<file path="config.mk">
export PLATFORM = ihp-sg13g2
export DESIGN_NAME = part_2_event_capture
export DESIGN_NICKNAME = d
export VERILOG_FILES = /design/src/rtl/part_2_event_capture.sv
export SDC_FILE = /design/constraint.sdc
export NUM_CORES = 1
export LEC_CHECK = 0
export ABC_AREA = 1
export BUFFER_PORTS_ARGS = -buffer_cell sg13g2_buf_2
export CELL_PAD_IN_SITES_DETAIL_PLACEMENT = 1
export CELL_PAD_IN_SITES_GLOBAL_PLACEMENT = 2
export CORE_UTILIZATION = 45
export CTS_CLUSTER_DIAMETER = 40
export CTS_CLUSTER_SIZE = 7
export DETAILED_ROUTE_END_ITERATION = 8
export HOLD_SLACK_MARGIN = 0.05
export MAX_ROUTING_LAYER = Metal4
export PLACE_DENSITY = 0.88
export SKIP_CTS_REPAIR_TIMING = 1
export SLEW_MARGIN = 25
export SYNTH_ARGS = -nofsm -noshare
export SYNTH_HDL_FRONTEND = slang
export SYNTH_SLANG_ARGS = --single-unit
export TNS_END_PERCENT = 50
</file>
<file path="constraint.sdc">
create_clock -name clk_i -period 3.08 [get_ports clk_i]
set_clock_uncertainty 0.05 [all_clocks]
set_input_delay 0.308 -clock clk_i [delete_from_list [all_inputs] [get_ports clk_i]]
set_output_delay 0.308 -clock clk_i [all_outputs]
set_load 0.05 [all_outputs]
</file>
<file path="src/rtl/part_2_event_capture.sv">
`default_nettype none
// ============================================================================
//  Module   : part_2_event_capture
//  Purpose  : Upstream stage of the partition-2 initiator transport FSM.
//             Detects rising edges of the mission clock clk_0_h in the clk_i
//             domain. On each edge it snapshots {wen,data} for every channel,
//             tags the snapshot with a sequence number and queues it in a
//             FIFO. The FIFO head is handed out on a valid/ready handshake.
//             freeze_clk_o asks the mission clock generator to stall before
//             the queue overflows.
//  Ports    : clk_i, rst_n_i    utility clock, async active-low reset
//             clk_0_h           mission clock, sampled as async data
//             wen_i, data_i     partition outputs (NCH x {wen, 8-bit data})
//             vec_valid_o/vec_ready_i/vec_data_o/vec_seq_o  head handshake
//             level_o           FIFO occupancy
//             freeze_clk_o      mission clock freeze request
//             overflow_o        sticky: an edge was dropped
//             drop_cnt_o        saturating count of dropped edges
//             flush_i           synchronous FIFO clear
//  Option   : PART_2_CAPTURE_CHANGE_ONLY_EN - when defined, an edge is only
//             queued if its vector differs from the last accepted vector.
//  Revision : 1.0 - initial release
// ============================================================================
module part_2_event_capture #(
   parameter int NCH       = 3,
   parameter int DEPTH     = 8,
   parameter int FREEZE_HI = 6,
   parameter int FREEZE_LO = 2,
   parameter int SEQ_W     = 8
) (
   input  logic                     clk_i,
   input  logic                     rst_n_i,
   input  logic                     clk_0_h,
   input  logic [NCH-1:0]           wen_i,
   input  logic [NCH*8-1:0]         data_i,
   output logic                     vec_valid_o,
   input  logic                     vec_ready_i,
   output logic [NCH*9-1:0]         vec_data_o,
   output logic [SEQ_W-1:0]         vec_seq_o,
   output logic [$clog2(DEPTH):0]   level_o,
   output logic                     freeze_clk_o,
   output logic                     overflow_o,
   output logic [7:0]               drop_cnt_o,
   input  logic                     flush_i
);

   localparam int PW = $clog2(DEPTH);
   localparam int LW = PW + 1;
   localparam int VW = NCH * 9;
   localparam int EW = VW + SEQ_W;

   localparam logic [LW-1:0] DEPTH_L = LW'(DEPTH);
   localparam logic [LW-1:0] HI_L    = LW'(FREEZE_HI);
   localparam logic [LW-1:0] LO_L    = LW'(FREEZE_LO);

   typedef enum logic [0:0] {
      ST_RUN    = 1'b0,
      ST_FROZEN = 1'b1
   } frz_state_t;

   // edge detection
   logic s1, s2, s3;
   logic edge_det;

   // queue
   logic [EW-1:0]    mem [DEPTH];
   logic [PW-1:0]    wr_ptr, rd_ptr;
   logic [LW-1:0]    level, level_nxt;
   logic [SEQ_W-1:0] seq;
   logic [VW-1:0]    cap_vec;
   logic [EW-1:0]    head;

   logic changed, push_req, pop, accept, drop;
   frz_state_t state;

   // snapshot packing: channel k = {wen[k], data[8k+7:8k]}
   for (genvar k = 0; k < NCH; k++) begin : g_pack
      assign cap_vec[9*k +: 9] = {wen_i[k], data_i[8*k +: 8]};
   end

   assign edge_det = s2 & ~s3;

`ifdef PART_2_CAPTURE_CHANGE_ONLY_EN
   logic [VW-1:0] last_vec;
   logic          seen;   // an entry has been accepted since reset

   assign changed = ~seen | (cap_vec != last_vec);

   // last accepted vector survives flush; only reset clears it
   always_ff @(posedge clk_i or negedge rst_n_i) begin
      if (!rst_n_i) begin
         last_vec <= '0;
         seen     <= 1'b0;
      end else if (accept) begin
         last_vec <= cap_vec;
         seen     <= 1'b1;
      end
   end
`else
   assign changed = 1'b1;
`endif

   assign vec_valid_o = (level != '0);
   assign pop         = vec_valid_o & vec_ready_i & ~flush_i;
   assign push_req    = edge_det & changed & ~flush_i;
   // a simultaneous pop frees the slot the push needs
   assign accept      = push_req & ((level < DEPTH_L) | pop);
   assign drop        = push_req & ~accept;

   always_comb begin
      level_nxt = level;
      if (flush_i)
         level_nxt = '0;
      else if (accept & ~pop)
         level_nxt = level + LW'(1);
      else if (~accept & pop)
         level_nxt = level - LW'(1);
   end

   always_ff @(posedge clk_i or negedge rst_n_i) begin
      if (!rst_n_i) begin
         s1         <= 1'b0;
         s2         <= 1'b0;
         s3         <= 1'b0;
         wr_ptr     <= '0;
         rd_ptr     <= '0;
         level      <= '0;
         seq        <= '0;
         overflow_o <= 1'b0;
         drop_cnt_o <= '0;
         for (int i = 0; i < DEPTH; i++)
            mem[i] <= '0;
      end else begin
         s1    <= clk_0_h;
         s2    <= s1;
         s3    <= s2;
         level <= level_nxt;
         if (flush_i) begin
            wr_ptr <= '0;
            rd_ptr <= '0;
         end else begin
            if (accept) begin
               mem[wr_ptr] <= {seq, cap_vec};
               wr_ptr      <= wr_ptr + PW'(1);
               seq         <= seq + SEQ_W'(1);
            end
            if (pop)
               rd_ptr <= rd_ptr + PW'(1);
         end
         if (drop) begin
            overflow_o <= 1'b1;
            if (drop_cnt_o != 8'hFF)
               drop_cnt_o <= drop_cnt_o + 8'd1;
         end
      end
   end

   assign head       = mem[rd_ptr];
   assign vec_data_o = head[VW-1:0];
   assign vec_seq_o  = head[EW-1:VW];

   // freeze hysteresis, decided on the occupancy the FIFO is about to have
   always_ff @(posedge clk_i or negedge rst_n_i) begin
      if (!rst_n_i) begin
         state        <= ST_RUN;
         freeze_clk_o <= 1'b0;
      end else begin
         case (state)
            ST_RUN: begin
               if (!flush_i && level_nxt >= HI_L) begin
                  state        <= ST_FROZEN;
                  freeze_clk_o <= 1'b1;
               end
            end
            ST_FROZEN: begin
               if (flush_i || level_nxt <= LO_L) begin
                  state        <= ST_RUN;
                  freeze_clk_o <= 1'b0;
               end
            end
            default: begin
               state        <= ST_RUN;
               freeze_clk_o <= 1'b0;
            end
         endcase
      end
   end

   assign level_o = level;

endmodule
`default_nettype wire

</file>
Yosys cells after proc, flatten, opt, wreduce, memory -nomap -nowiden

Index checks and enable logic that the tools add are counted.

Add/subtract/negate cells: 6
Magnitude comparators: 6
Eq/ne operators: 3
Multiplexer cells: 19
Bitwise operators: 16
Reductions and logical operators: 10

Operators with widths:

| cell                                                                             | count |
|---|---|
| 280-bit bitwise mux                                                              | 1 |
| 35-bit binary-select mux with 3-bit select                                       | 1 |
| 35-bit demux with 3-bit select                                                   | 1 |
| 35-bit two-way mux                                                               | 3 |
| 8-bit by 1-bit adder with 8-bit output, second input constant                    | 2 |
| 3-bit two-way mux                                                                | 4 |
| 4-bit two-way mux                                                                | 3 |
| 1-bit bitwise AND                                                                | 8 |
| 4-bit >= comparator, second input constant                                       | 2 |
| 8-bit inequality test, second input constant                                     | 1 |
| 3-bit inverter with 4-bit output                                                 | 2 |
| 3-bit by 1-bit adder with 3-bit output, second input constant                    | 2 |
| 2-bit AND reduction                                                              | 3 |
| 1-bit inverter                                                                   | 5 |
| 4-bit by 1-bit adder with 4-bit output, second input constant                    | 1 |
| 4-bit by 3-bit >= comparator with 1-bit output, second input constant            | 1 |
| 4-bit by 2-bit less-or-equal comparator with 1-bit output, second input constant | 1 |
| 4-bit by 1-bit less-than comparator with 1-bit output, second input constant     | 1 |
| 4-bit less-than comparator, second input constant                                | 1 |
| 1-bit two-way mux                                                                | 4 |
| 1-bit one-hot mux with 2 select lines                                            | 2 |
| 2-bit nonzero test                                                               | 2 |
| 4-bit nonzero test                                                               | 1 |
| 4-bit by 1-bit subtractor with 4-bit output, second input constant               | 1 |
| other kinds (6)                                                                  | 7 |

Bits in registers: 312
Input bits: 32
Output and inout bits: 50
Logic and storage cells: 79

Logic depth before layout (Yosys ltp)

Gate-level depths: netlist of run 1.

Depth in word-level cells: 14
Depth in mapped cells: 13

Worst setup path before layout of run 1

Ideal clock, no wire load.

Path kind: reg2out
Start: reg rd_ptr[1]
End: out vec_data_o[16]
Arrival: 1.113 ns
Setup slack: 1.609 ns
Stages on the path, launching flop included: 9
Cell sequence: dfrbpq_1 > buf_2 > inv_2 > nor2_1 > buf_2 > buf_2 > buf_2 > a221oi_1 > a21oi_1

Cells in the longest elaborated chain, start to end: 4

RTL lines:

| item                                                   | line | source |
|---|---|---|
| from (decl)                                            | 67   | `logic [PW-1:0] wr_ptr, rd_ptr;` |
| from (signal assigned)                                 | 148  | `rd_ptr <= rd_ptr + PW'(1);` |
| 3-bit inverter with 4-bit output (implied by the code) | 158  | `assign head = mem[rd_ptr];` |
| 35-bit binary-select mux with 3-bit select             | 158  |  |
| 35-bit two-way mux (implied by the code) (2 in a row)  | 158  |  |
| to (decl)                                              | 38   | `output logic [NCH*9-1:0] vec_data_o,` |

Every way passes these cells. The select of a mux whose other input is x is not followed.

Final worst setup path of run 1

Start: reg rd_ptr[0]
End: out vec_seq_o[7]

Cells in the longest elaborated chain, start to end: 4

RTL lines:

| item                                                   | line | source |
|---|---|---|
| 3-bit inverter with 4-bit output (implied by the code) | 158  |  |
| 35-bit binary-select mux with 3-bit select             | 158  |  |
| 35-bit two-way mux (implied by the code) (2 in a row)  | 158  |  |
| to (decl)                                              | 39   | `output logic [SEQ_W-1:0] vec_seq_o,` |

Every way passes these cells. The select of a mux whose other input is x is not followed.

==> results of run 1 <==
## power breakdown
part / switching, mW / total [mW] / internal (mW)
Clock: 1.75 / 6.57 / 4.81
Sequential: 0.120 / 6.03 / 5.91
Combinational: 0.712 / 1.06 / 0.346
Total: 2.59 / 13.7 / 11.1
## worst max-delay path by stage
stage,endpoint,slack [ns],cells past startpoint
finish,vec_seq_o[7],0.45,9
global route,vec_seq_o[7],0.26,10
CTS,vec_seq_o[7],0.41,9
detailed placement,vec_seq_o[7],0.90,9
global placement,vec_seq_o[7],0.97,10
floorplan,vec_data_o[16],1.61,8
## layer usage
metal,vias up,part of all wire (%),GRT usage (%),routed length [um]
Metal3,190,43,15.3,24100
Metal5,-,0,-,0
Metal4,0,2.4,0.167,1360
Metal1,5788,-,-,-
Metal2,5693,54,25.0,30400
## logic make-up after synthesis
| kind of cell | synth area share (%) |
|---|---|
| AOI/OAI and AO/OA | 18.0 |
| xor gates and xnor gates | 0.682 |
| buffers and inverters | 5.42 |
| DFF | 59.8 |
| muxes | 2.27 |
| and+or+nand+nor | 13.8 |
## area by class of cell
class	count	share of cell area, %
flip-flops and latches	312	48.2
multi-input cells	948	28.0
clock buffers	106	14.6
repair buffers	290	7.21
inverters	75	1.35
clock inverters	29	0.635
## placed cells by master (no fill, tap or decap)
cell / n
nand2_2: 11
nor3_2: 4
inv_4: 6
a22oi_1: 35
xnor2_1: 11
nand2b_1: 46
a21o_1: 16
a21oi_1: 49
nand4_1: 2
nor3_1: 2
nand2_1: 320
nand3b_1: 1
mux2_1: 32
buf_16: 97
a21oi_2: 4
xor2_1: 1
nor2b_1: 8
nor2b_2: 3
nor4_1: 1
buf_1: 199
inv_2: 17
nor2_1: 10
buf_2: 89
nor2_2: 11
dfrbpq_1: 312
dlygate4sd3_1: 2
buf_8: 9
a221oi_1: 54
inv_1: 81
nand3_1: 27
o21ai_1: 300
## per-stage QoR
stage	std cells	hold WS [ns]	total power, mW	worst slack [ns]	util [%]
2_1_floorplan	1443	0.134	6.73	1.61	-
3_3_place_gp	1623	0.135	7.08	0.973	48.2
3_5_place_dp	1623	0.138	7.12	0.902	48.2
4_1_cts	1758	-0.0885	13.7	0.412	56.9
5_1_grt	1760	0.108	14.0	0.258	56.9
6_report	1760	0.119	13.7	0.451	56.9
## flip-flops by register name, indices dropped and copies added, names as in the netlist, 3 cells and up
register / count
level_o: 4
rd_ptr: 3
drop_cnt_o: 8
seq: 8
wr_ptr: 3
mem: 280
==> summary.txt, run 1 <==
Cells and area
  – Area growth, synth to finish: 24.0%
  – Design Area, Final: between 30000 and 40000 um2
  – Layout Nets: 1741
  – Register area: approximately 15000 um2
  – N_diodes: 0
  – Layout cell share with drive strength beyond 1: between 10% and 20%
  – Fill count: around 3400
  – Area of the multi-input gates: slightly below 9000 um2

Die
  – FP Rows: 62
  – Initial Util: 45.9%
  – Die W: roughly 270 um
  – Die H: 273 um
  – N_taps: 0
  – Area of the die: 74700 um2
  – Placeable Area: around 56000 um2
  – Io pins: 82

Global route
  – Tot GR Track Use: a little over an eighth
  – Vias in the first global route: ~13000
  – Gr ovfl total: 0
  – Largest net degree at the start of global routing: 17
  – First-pass GRT wire length: about 88000 um
  – Initial antenna violation count: 0

Drt
  – Routed WL per cell: 31.8 um
  – Pre-antenna DRT Iters: 5
  – Via Count: 11671
  – Routed wire length: approximately 56000 um
  – # DRC: 0
  – DR iter-0 viols: 530
  – Routed Antenna Nets: 0
  – Drt via density: roughly 6.6

Placement
  – Final HPWL DP: about 39000 um
  – Final Wtd Congestion: ~0.6
  – Dpl cell area: about 27000 um2
  – Port bufs: 81

Critical path
  – Worst path cell trace: buf_1 > buf_1 > inv_1 > buf_1 > buf_1 > o21ai_1 > a221oi_1 > a22oi_1 > buf_2
  – RR Endpoint: mem[80]
  – Startpoint class of the critical path: flip-flop
  – Crit Path Category: flip-flop to primary output
  – Max incr delay on CP: between 0.2 and 0.25 ns
  – Most used cell, CP: buf_1
  – Reg2reg start: s2
  – Critical path's slowest cell: buf_1
  – Crit path arrival time: between 2 and 2.5 ns
  – Worst EP required: approximately 2.7 ns
  – Setup slack, reg-to-reg: 1.28 ns
  – Crit path max-delay family: buffers and inverters
  – Critical path buffer and inverter count: 6
  – CP Max Fanout: 8
  – FF-to-FF path depth: 10
  – Worst Setup SP: rd_ptr[0]
  – Worst setup EP type: primary output

Synthesis
  – Synth cell count leaders: nand2_1, dfrbpq_1, o21ai_1, buf_2, inv_1
  – Avg Inst Size Synth: about 18 um2
  – Syn Nets: roughly 1500
  – Post-synth top area cell: dfrbpq_1
  – YS warnings: 1
  – Post-Synthesis Cells: around 1400
  – Number of synthesized register bits: 312
  – Top_reg_cell synth: dfrbpq_1
  – Post-synth top area share: about three fifths
  – Top cells by area, synth: dfrbpq_1, o21ai_1, nand2_1
  – Count leader, synth: nand2_1
  – Synth cell types: 29
  – Synthesized area: between 20000 and 30000 um2
  – Seq/Total Area, Yosys: between 50% and 60%

Pwr
  – LEAKAGE: ~1600 nW
  – VDD IR-drop max: just under 0.007 V
  – Pwr Density: 431 nW/um2

Clocking
  – Clk buf depth: 3
  – CTS tree: done
  – Clk Latency, worst-skew pair: 0.40 ns
  – CTS root buffer: buf_8
  – H-tree depth: 4
  – CTS Buf Count: between 80 and 90
  – Clock-pin slew on the worst setup and hold paths: roughly 0.02 ns
  – CTS sink cnt: between 300 and 400

STA
  – Final Hold Fails: 0
  – RSZ-0062 raised after global routing: false
  – Slew @ Worst Pin: between 0.3 and 0.4 ns
  – Min Tclk post-route: 2.63 ns
  – Final worst-path cycle share: 85.4%
  – FMAX: roughly 380 MHz
  – Max-fanout violation count: 1
  – Final setup vio count: 0
  – Slew Limit Fails: 0
  – Setup TNS: 0 ns
  – Worst slew margin: just under 90%

Run
  – Max cap viols: 0

Run status
  – Failing checks: max-fanout violations
  – Status: finished with violations

Hold path
  – Worst Hold Class: input pin to asynchronous set/reset pin
No activity file was read; power rests on OpenSTA's default activity.
==> inputs of run 2 (changes only) <==
--- a/config.mk
+++ b/config.mk
@@ -9,6 +9,7 @@
 export BUFFER_PORTS_ARGS = -buffer_cell sg13g2_buf_2
 export CELL_PAD_IN_SITES_DETAIL_PLACEMENT = 1
 export CELL_PAD_IN_SITES_GLOBAL_PLACEMENT = 2
+export CORE_ASPECT_RATIO = 0.9
 export CORE_UTILIZATION = 45
 export CTS_CLUSTER_DIAMETER = 40
 export CTS_CLUSTER_SIZE = 7
==> summary.txt, run 2 (synthesized netlist as in run 1, its figures left out) <==
Cells and area
  – Commonest cells after routing, fill and taps aside: nand2_1, dfrbpq_1, o21ai_1
  – Final cell count without fillers: 1761 (+0.057%)
  – Commonest non-fill, non-tap cell in the layout: nand2_1
  – Reg with most FFs: mem
  – N_diodes: 0 (unchanged)
  – Fill count: 3433 (+0.47%)
  – Max reg flops: 280 (unchanged)
  – Design Area, Final: 31800 um2 (+0.31%)
  – Area growth, synth to finish: 24.4%
  – Layout cell share with drive strength beyond 1: 14.4% (+0.16 points)
  – Regs by FF count: mem: 280 flops, drop_cnt_o: 8 flops, seq: 8 flops
  – Final Util: 56.9% (about the same)
  – Layout Nets: 1739 (-0.11%)

Placement
  – Dpl cells: 1621 (-0.12%)
  – Final Wtd Congestion: 0.596 (-1.1%)
  – Dpl cell area: 26800 um2 (about the same)
  – Port bufs: 81 (unchanged)
  – Final HPWL DP: 39300 um (+0.29%)

Drt
  – Routed WL per cell: 32.7 um (+3.0%)
  – DR iter-0 viols: 553 (+4.3%)
  – Pre-antenna DRT Iters: 4 (-1)
  – Drt via density: 6.66 (+0.41%)
  – Via Count: 11726 (+0.47%)
  – Routed wire length: 57600 um (+3.1%)
  – Routed Antenna Nets: 0 (unchanged)
  – # DRC: 0 (unchanged)

Pwr
  – Final Power: 13.8 mW (+1.4%)
  – VDD IR-drop max: 0.0100 V (+46%)
  – LEAKAGE: 1590 nW (+0.17%)
  – Pwr Density: 435 nW/um2 (+1.0%)

STA
  – Worst slew margin: 88.3% (+1.1 points)
  – Setup TNS: 0 ns (unchanged)
  – Min Tclk post-route: 2.42 ns (-0.206 ns)
  – Final Hold Fails: 0 (unchanged)
  – Slew Limit Fails: 0 (unchanged)
  – Slew @ Worst Pin: 0.292 ns (-0.0272 ns)
  – Max-fanout violation count: 1 (unchanged)
  – RSZ-0062 raised after global routing: false
  – Final worst-path cycle share: 78.7% (-6.7 points)
  – FMAX: 413 MHz (+8.5%)
  – Final setup vio count: 0 (unchanged)

Clocking
  – H-tree depth: 4 (unchanged)
  – CTS sink cnt: 312 (unchanged)
  – CTS Buf Count: 83 (+1.2%)
  – Clk buf depth: 3 (unchanged)
  – Clk Latency, worst-skew pair: 0.41 ns (about the same)
  – CTS root buffer: buf_8
  – CTS tree: done
  – Clock-pin slew on the worst setup and hold paths: 0.02 ns (about the same)

Die
  – Die H: 261 um (-4.5%)
  – N_taps: 0 (unchanged)
  – FP Rows: 59 (-4.8%)
  – Placeable Area: 55900 um2 (+0.35%)
  – Die W: 286 um (+4.7%)
  – Io pins: 82 (unchanged)
  – Area of the die: 74700 um2 (about the same)
  – Initial Util: 45.7% (-0.16 points)

Global route
  – Largest net degree at the start of global routing: 17 (unchanged)
  – Gr ovfl total: 0 (unchanged)
  – Metal2 usage: 25.5% (+0.55 points)
  – GRT busiest layer: Metal2
  – Metal3 Use GR: 15.5% (+0.26 points)
  – GR Metal4 Demand/Resource: 0.255% (+0.089 points)
  – Vias in the first global route: 12405 (-1.4%)
  – Initial antenna violation count: 0 (unchanged)
  – First-pass GRT wire length: 90000 um (+1.8%)
  – Tot GR Track Use: 13.9% (+0.29 points)

Critical path
  – Worst EP required: 2.72 ns (about the same)
  – Worst setup EP type: primary output
  – Setup slack, reg-to-reg: 1.37 ns (+0.09 ns)
  – CP Max Fanout: 8 (unchanged)
  – Crit path arrival time: 2.07 ns (-0.20 ns)
  – Startpoint class of the critical path: flip-flop
  – Crit Path Category: flip-flop to primary output

Run
  – Max cap viols: 0 (unchanged)

Run status
  – Status: finished with violations
  – Failing checks: max-fanout violations

Hold path
  – Worst Hold Class: input pin to flip-flop
run 2: cell count changes in the layout (fill, tap and decap cells not counted), moves of 2 or more:
cell    delta
inv_4      +4
buf_2      -3
buf_16     +2
buf_4      +2
inv_2      -2
run 2: layout make-up:
class / count / area, um2 / share of cell area (%)
Inverter: 75 / 428 / 1.35
Clock inverter: 31 / 230 / 0.725
Timing Repair Buffer: 287 / 2260 / 7.12
Sequential cell: 312 / 15300 / 48.1
Clock buffer: 108 / 4700 / 14.8
Multi-Input combinational cell: 948 / 8880 / 27.9
run 2: worst paths after layout:
check	from	endpoint	cells after the start
max	rd_ptr[1]	vec_data_o[20]	9
min	flush_i	wr_ptr[2]	2
max reg2reg	s2	mem[10]	10
min reg2reg	s1	s2	0
max in group asynchronous	rst_n_i	mem[44]	5
min in group asynchronous	rst_n_i	mem[243]	2
run 2: worst max-delay path: stages (launching register included):
cell and delay (ns):
dfrbpq_1 0.24, inv_2 0.08, nor2_1 0.21, buf_2 0.20
buf_1 0.23, buf_1 0.22, a21o_1 0.15, a221oi_1 0.04
a21oi_1 0.11, buf_2 0.17
run 2: metrics by stage:
stage / hold slack, ns / worst slack (ns)
4_1_cts: -0.0961 / 0.598
6_report: 0.0771 / 0.657
3_5_place_dp: 0.136 / 1.08
3_3_place_gp: 0.139 / 1.13
5_1_grt: 0.0579 / 0.491
2_1_floorplan: 0.134 / 1.61
run 2: metal layers:
metal   wire length, um  part of all wire [%]  vias up
Metal3            24800                    43      213
Metal1                -                     -     5779
Metal4             1620                   2.8        0
Metal2            31200                    54     5734
Metal5                0                     0        -
run 2: power by group:
part           switching, mW  internal (mW)
combinational          0.728          0.345
sequential             0.123           5.91
clock                   1.82           4.92
total                   2.67           11.2
==> inputs of run 3 (changes only) <==
--- a/config.mk
+++ b/config.mk
@@ -5,18 +5,18 @@
 export SDC_FILE = /design/constraint.sdc
 export NUM_CORES = 1
 export LEC_CHECK = 0
-export ABC_AREA = 1
+export ABC_AREA = 0
 export BUFFER_PORTS_ARGS = -buffer_cell sg13g2_buf_2
 export CELL_PAD_IN_SITES_DETAIL_PLACEMENT = 1
 export CELL_PAD_IN_SITES_GLOBAL_PLACEMENT = 2
 export CORE_ASPECT_RATIO = 0.9
-export CORE_UTILIZATION = 45
+export CORE_UTILIZATION = 42
 export CTS_CLUSTER_DIAMETER = 40
 export CTS_CLUSTER_SIZE = 7
 export DETAILED_ROUTE_END_ITERATION = 8
 export HOLD_SLACK_MARGIN = 0.05
 export MAX_ROUTING_LAYER = Metal4
-export PLACE_DENSITY = 0.88
+export PLACE_DENSITY = 0.78
 export SKIP_CTS_REPAIR_TIMING = 1
 export SLEW_MARGIN = 25
 export SYNTH_ARGS = -nofsm -noshare
==> constraint.sdc (replaced) <==
create_clock -name clk_i -period 2.1 [get_ports clk_i]
set_clock_uncertainty 0.05 [all_clocks]
set_input_delay 0.21 -clock clk_i [delete_from_list [all_inputs] [get_ports clk_i]]
set_output_delay 0.21 -clock clk_i [all_outputs]
set_load 0.05 [all_outputs]
==> summary.txt, run 3 <==
Placement
  – Dpl ws: 0.237 ns (-0.844 ns)
  – Port bufs: 81 (unchanged)
  – Dpl cells: 1057 (-35%)
  – Final HPWL DP: 32200 um (-18%)
  – Final Wtd Congestion: 0.613 (+2.8%)

Synthesis
  – Simple-Gate Fraction of Synth Area: 3.00% (-11 points)
  – Syn Nets: 955 (-35%)
  – Post-synthesis mux area share: 32.0% (+30 points)
  – Number of synthesized register bits: 312 (unchanged)
  – Synthesized area: 26300 um2 (+2.8%)
  – Post-synthesis compound-gate area fraction: 0.614% (-17 points)
  – Post-synth top area cell: dfrbpq_1
  – Post-synthesis xor/xnor area fraction: 1.10% (+0.42 points)
  – Avg Inst Size Synth: 28.5 um2 (+61%)
  – Count leader, synth: mux2_1
  – YS warnings: 1 (unchanged)
  – Largest family of logic cells by synthesized area: multiplexers
  – Synth cell types: 32 (+10%)
  – Synth cell count leaders: mux2_1, dfrbpq_1, mux4_1, buf_1, nor2_1
  – Post-synth top area share: 58.2% (-1.7 points)
  – Seq/Total Area, Yosys: 58.2% (-1.7 points)
  – Top_reg_cell synth: dfrbpq_1
  – Post-Synthesis Cells: 923 (-36%)
  – Top cells by area, synth: dfrbpq_1, mux2_1, mux4_1

Pwr
  – Final Power: 18.9 mW (+37%)
  – Part of the power in combinational logic: 9.9% (+2.1 points)
  – Clock power frac: 43.2% (-5.5 points)
  – LEAKAGE: 2070 nW (+30%)
  – Int Power: 15.5 mW (+39%)
  – Sequential share of power: 46.9% (+3.3 points)
  – VDD IR-drop max: 0.00749 V (-25%)
  – Psw: 3.44 mW (+29%)
  – Switch share: 18.2% (-1.1 points)
  – Pwr Density: 602 nW/um2 (+38%)

STA
  – Max-fanout violation count: 1 (unchanged)
  – Final setup vio count: 0 (unchanged)
  – Final worst-path cycle share: a little over nine tenths
  – Min Tclk post-route: between 1.5 and 2 ns
  – Final worst slack: 0.130 ns (-0.527 ns)
  – FMAX: 508 MHz
  – Setup TNS: 0 ns (unchanged)
  – Worst slew margin: 86.1% (-2.3 points)
  – Slew Limit Fails: 0 (unchanged)
  – Final Hold Fails: 0 (unchanged)
  – Slew @ Worst Pin: 0.349 ns (+0.0572 ns)
  – RSZ-0062 raised after global routing: false
  – Worst-case hold slack: 0.120 ns (+0.0429 ns)

Clocking
  – Clk buf depth: 3 (unchanged)
  – CTS tree: done
  – CTS root buffer: buf_8
  – H-tree depth: 4 (unchanged)
  – Clk Latency, worst-skew pair: 0.39 ns (-0.02 ns)
  – CTS Buf Count: 74 (-11%)
  – Clock-pin slew on the worst setup and hold paths: 0.02 ns (about the same)
  – CTS sink cnt: 312 (unchanged)

Cells and area
  – Commonest cells after routing, fill and taps aside: mux2_1, dfrbpq_1, buf_2
  – Commonest non-fill, non-tap cell in the layout: mux2_1
  – Final cell count without fillers: 1198 (-32%)
  – Area of the multi-input gates: 9640 um2 (+8.5%)
  – Layout Nets: 1195 (-31%)
  – Area growth, synth to finish: 19.8%
  – Layout cell share with drive strength beyond 1: 19.6% (+5.2 points)
  – Fill count: 3441 (+0.23%)
  – Regs by FF count: mem: 280 flops, drop_cnt_o: 8 flops, seq: 8 flops
  – Register area: 15300 um2 (unchanged)
  – Reg with most FFs: mem
  – Max reg flops: 280 (unchanged)
  – N_diodes: 0 (unchanged)

Run status
  – Status: finished with violations
  – Failing checks: max-fanout violations

Global route
  – Initial antenna violation count: 0 (unchanged)
  – Vias in the first global route: 9586 (-23%)
  – Tot GR Track Use: 10.5% (-3.4 points)
  – Largest net degree at the start of global routing: 17 (unchanged)
  – First-pass GRT wire length: 72200 um (-20%)
  – Gr ovfl total: 0 (unchanged)

Die
  – Initial Util: 42.6% (-3.1 points)
  – Area of the die: 81300 um2 (+8.9%)
  – N_taps: 0 (unchanged)
  – Io pins: 82 (unchanged)
  – Placeable Area: 61600 um2 (+10%)
  – Die H: 272 um (+4.3%)
  – FP Rows: 62 (+5.1%)
  – Die W: 299 um (+4.4%)

Critical path
  – Max incr delay on CP: 0.35 ns (+0.11 ns)
  – Setup slack, reg-to-reg: 0.38 ns (-0.99 ns)
  – Worst EP required: 1.84 ns (-0.88 ns)
  – RR Endpoint: mem[193]
  – Startpoint class of the critical path: flip-flop
  – Reg2reg start: s2
  – FF-to-FF path depth: 6 (-4)
  – Critical path's slowest cell: dfrbpq_1
  – Worst setup EP type: primary output
  – Worst path cell trace: buf_8 > buf_1 > mux4_1 > mux2_1 > buf_2
  – CP Max Fanout: 8 (unchanged)
  – Crit path arrival time: 1.71 ns (-0.36 ns)
  – Crit Path Category: flip-flop to primary output

Hold path
  – Hold depth: 3 (+1)
  – Worst Hold Class: input pin to flip-flop
  – HP Start: vec_ready_i
  – Hold worst-path end: level_o[3]

Drt
  – Routed wire length: 46500 um (-19%)
  – Routed WL per cell: 38.8 um (+19%)
  – Via Count: 8201 (-30%)
  – Pre-antenna DRT Iters: 4 (unchanged)
  – DR iter-0 viols: 250 (-55%)
  – # DRC: 0 (unchanged)
  – Routed Antenna Nets: 0 (unchanged)
  – Drt via density: 6.85 (+2.8%)

Run
  – Max cap viols: 0 (unchanged)
run 3: cell types whose count changed after synthesis, sizes merged, moves of 7 or more:
cell / before / now
nand2: 331 / 13
o21ai: 300 / 5
mux2: 32 / 316
mux4: 0 / 70
inv: 75 / 7
a221oi: 54 / 3
a21oi: 53 / 8
nand2b: 46 / 4
a22oi: 35 / 0
a21o: 16 / 0
nand3: 27 / 15
buf: 108 / 97
xor2: 1 / 8
run 3: kinds of logic after synthesis:
logic type      after synthesis
buf+inv                     104
flops                       312
compound gates               16
simple gates                 85
xor+xnor                     20
mux                         386
run 3: worst max-delay path: cells and delay by family (launching register included):
family | cells | cell delay (ns)
flip-flops | 1 | 0.35
multiplexers | 2 | 0.43
buffers and inverters | 3 | 0.52
run 3: power by group through the flow:
stage / clock, mW / sequential (mW) / combinational (mW)
after floorplan: 0 / 8.86 / 1.40
after global placement: 0 / 8.93 / 1.83
after detailed placement: 0 / 8.94 / 1.84
after CTS: 8.23 / 8.88 / 1.87
after global routing: 8.50 / 8.92 / 2.00
final: 8.19 / 8.88 / 1.87
run 3: how the worst max path moves through the flow:
stage	from	endpoint	slack [ns]
CTS	rd_ptr[0]	vec_data_o[1]	0.09
finish	rd_ptr[0]	vec_data_o[1]	0.13
floorplan	level_o[3]	drop_cnt_o[4]	0.65
detailed placement	flush_i	mem[193]	0.24
global route	rd_ptr[0]	vec_data_o[1]	0.002
global placement	flush_i	mem[193]	0.30
run 3: stage by stage:
stage,utilization (%),area (um2)
2_1_floorplan,-,26300
3_3_place_gp,43.8,27000
3_5_place_dp,43.8,27000
4_1_cts,50.3,31000
5_1_grt,51.1,31500
6_report,51.1,31500
run 3: layout make-up:
type	instances	share of cell area (%)
clock inverters	25	0.600
multi-input cells	507	30.6
repair buffers	261	7.97
inverters	7	0.121
flip-flops and latches	312	48.6
clock buffers	86	12.1
run 3: layer usage:
layer	vias up	share of wire, %	wire length [um]	track usage [%]
Metal5	-	0	0	-
Metal4	0	0.17	81	0
Metal3	17	47	21700	12.8
Metal2	3986	53	24700	18.1
Metal1	4198	-	-	-
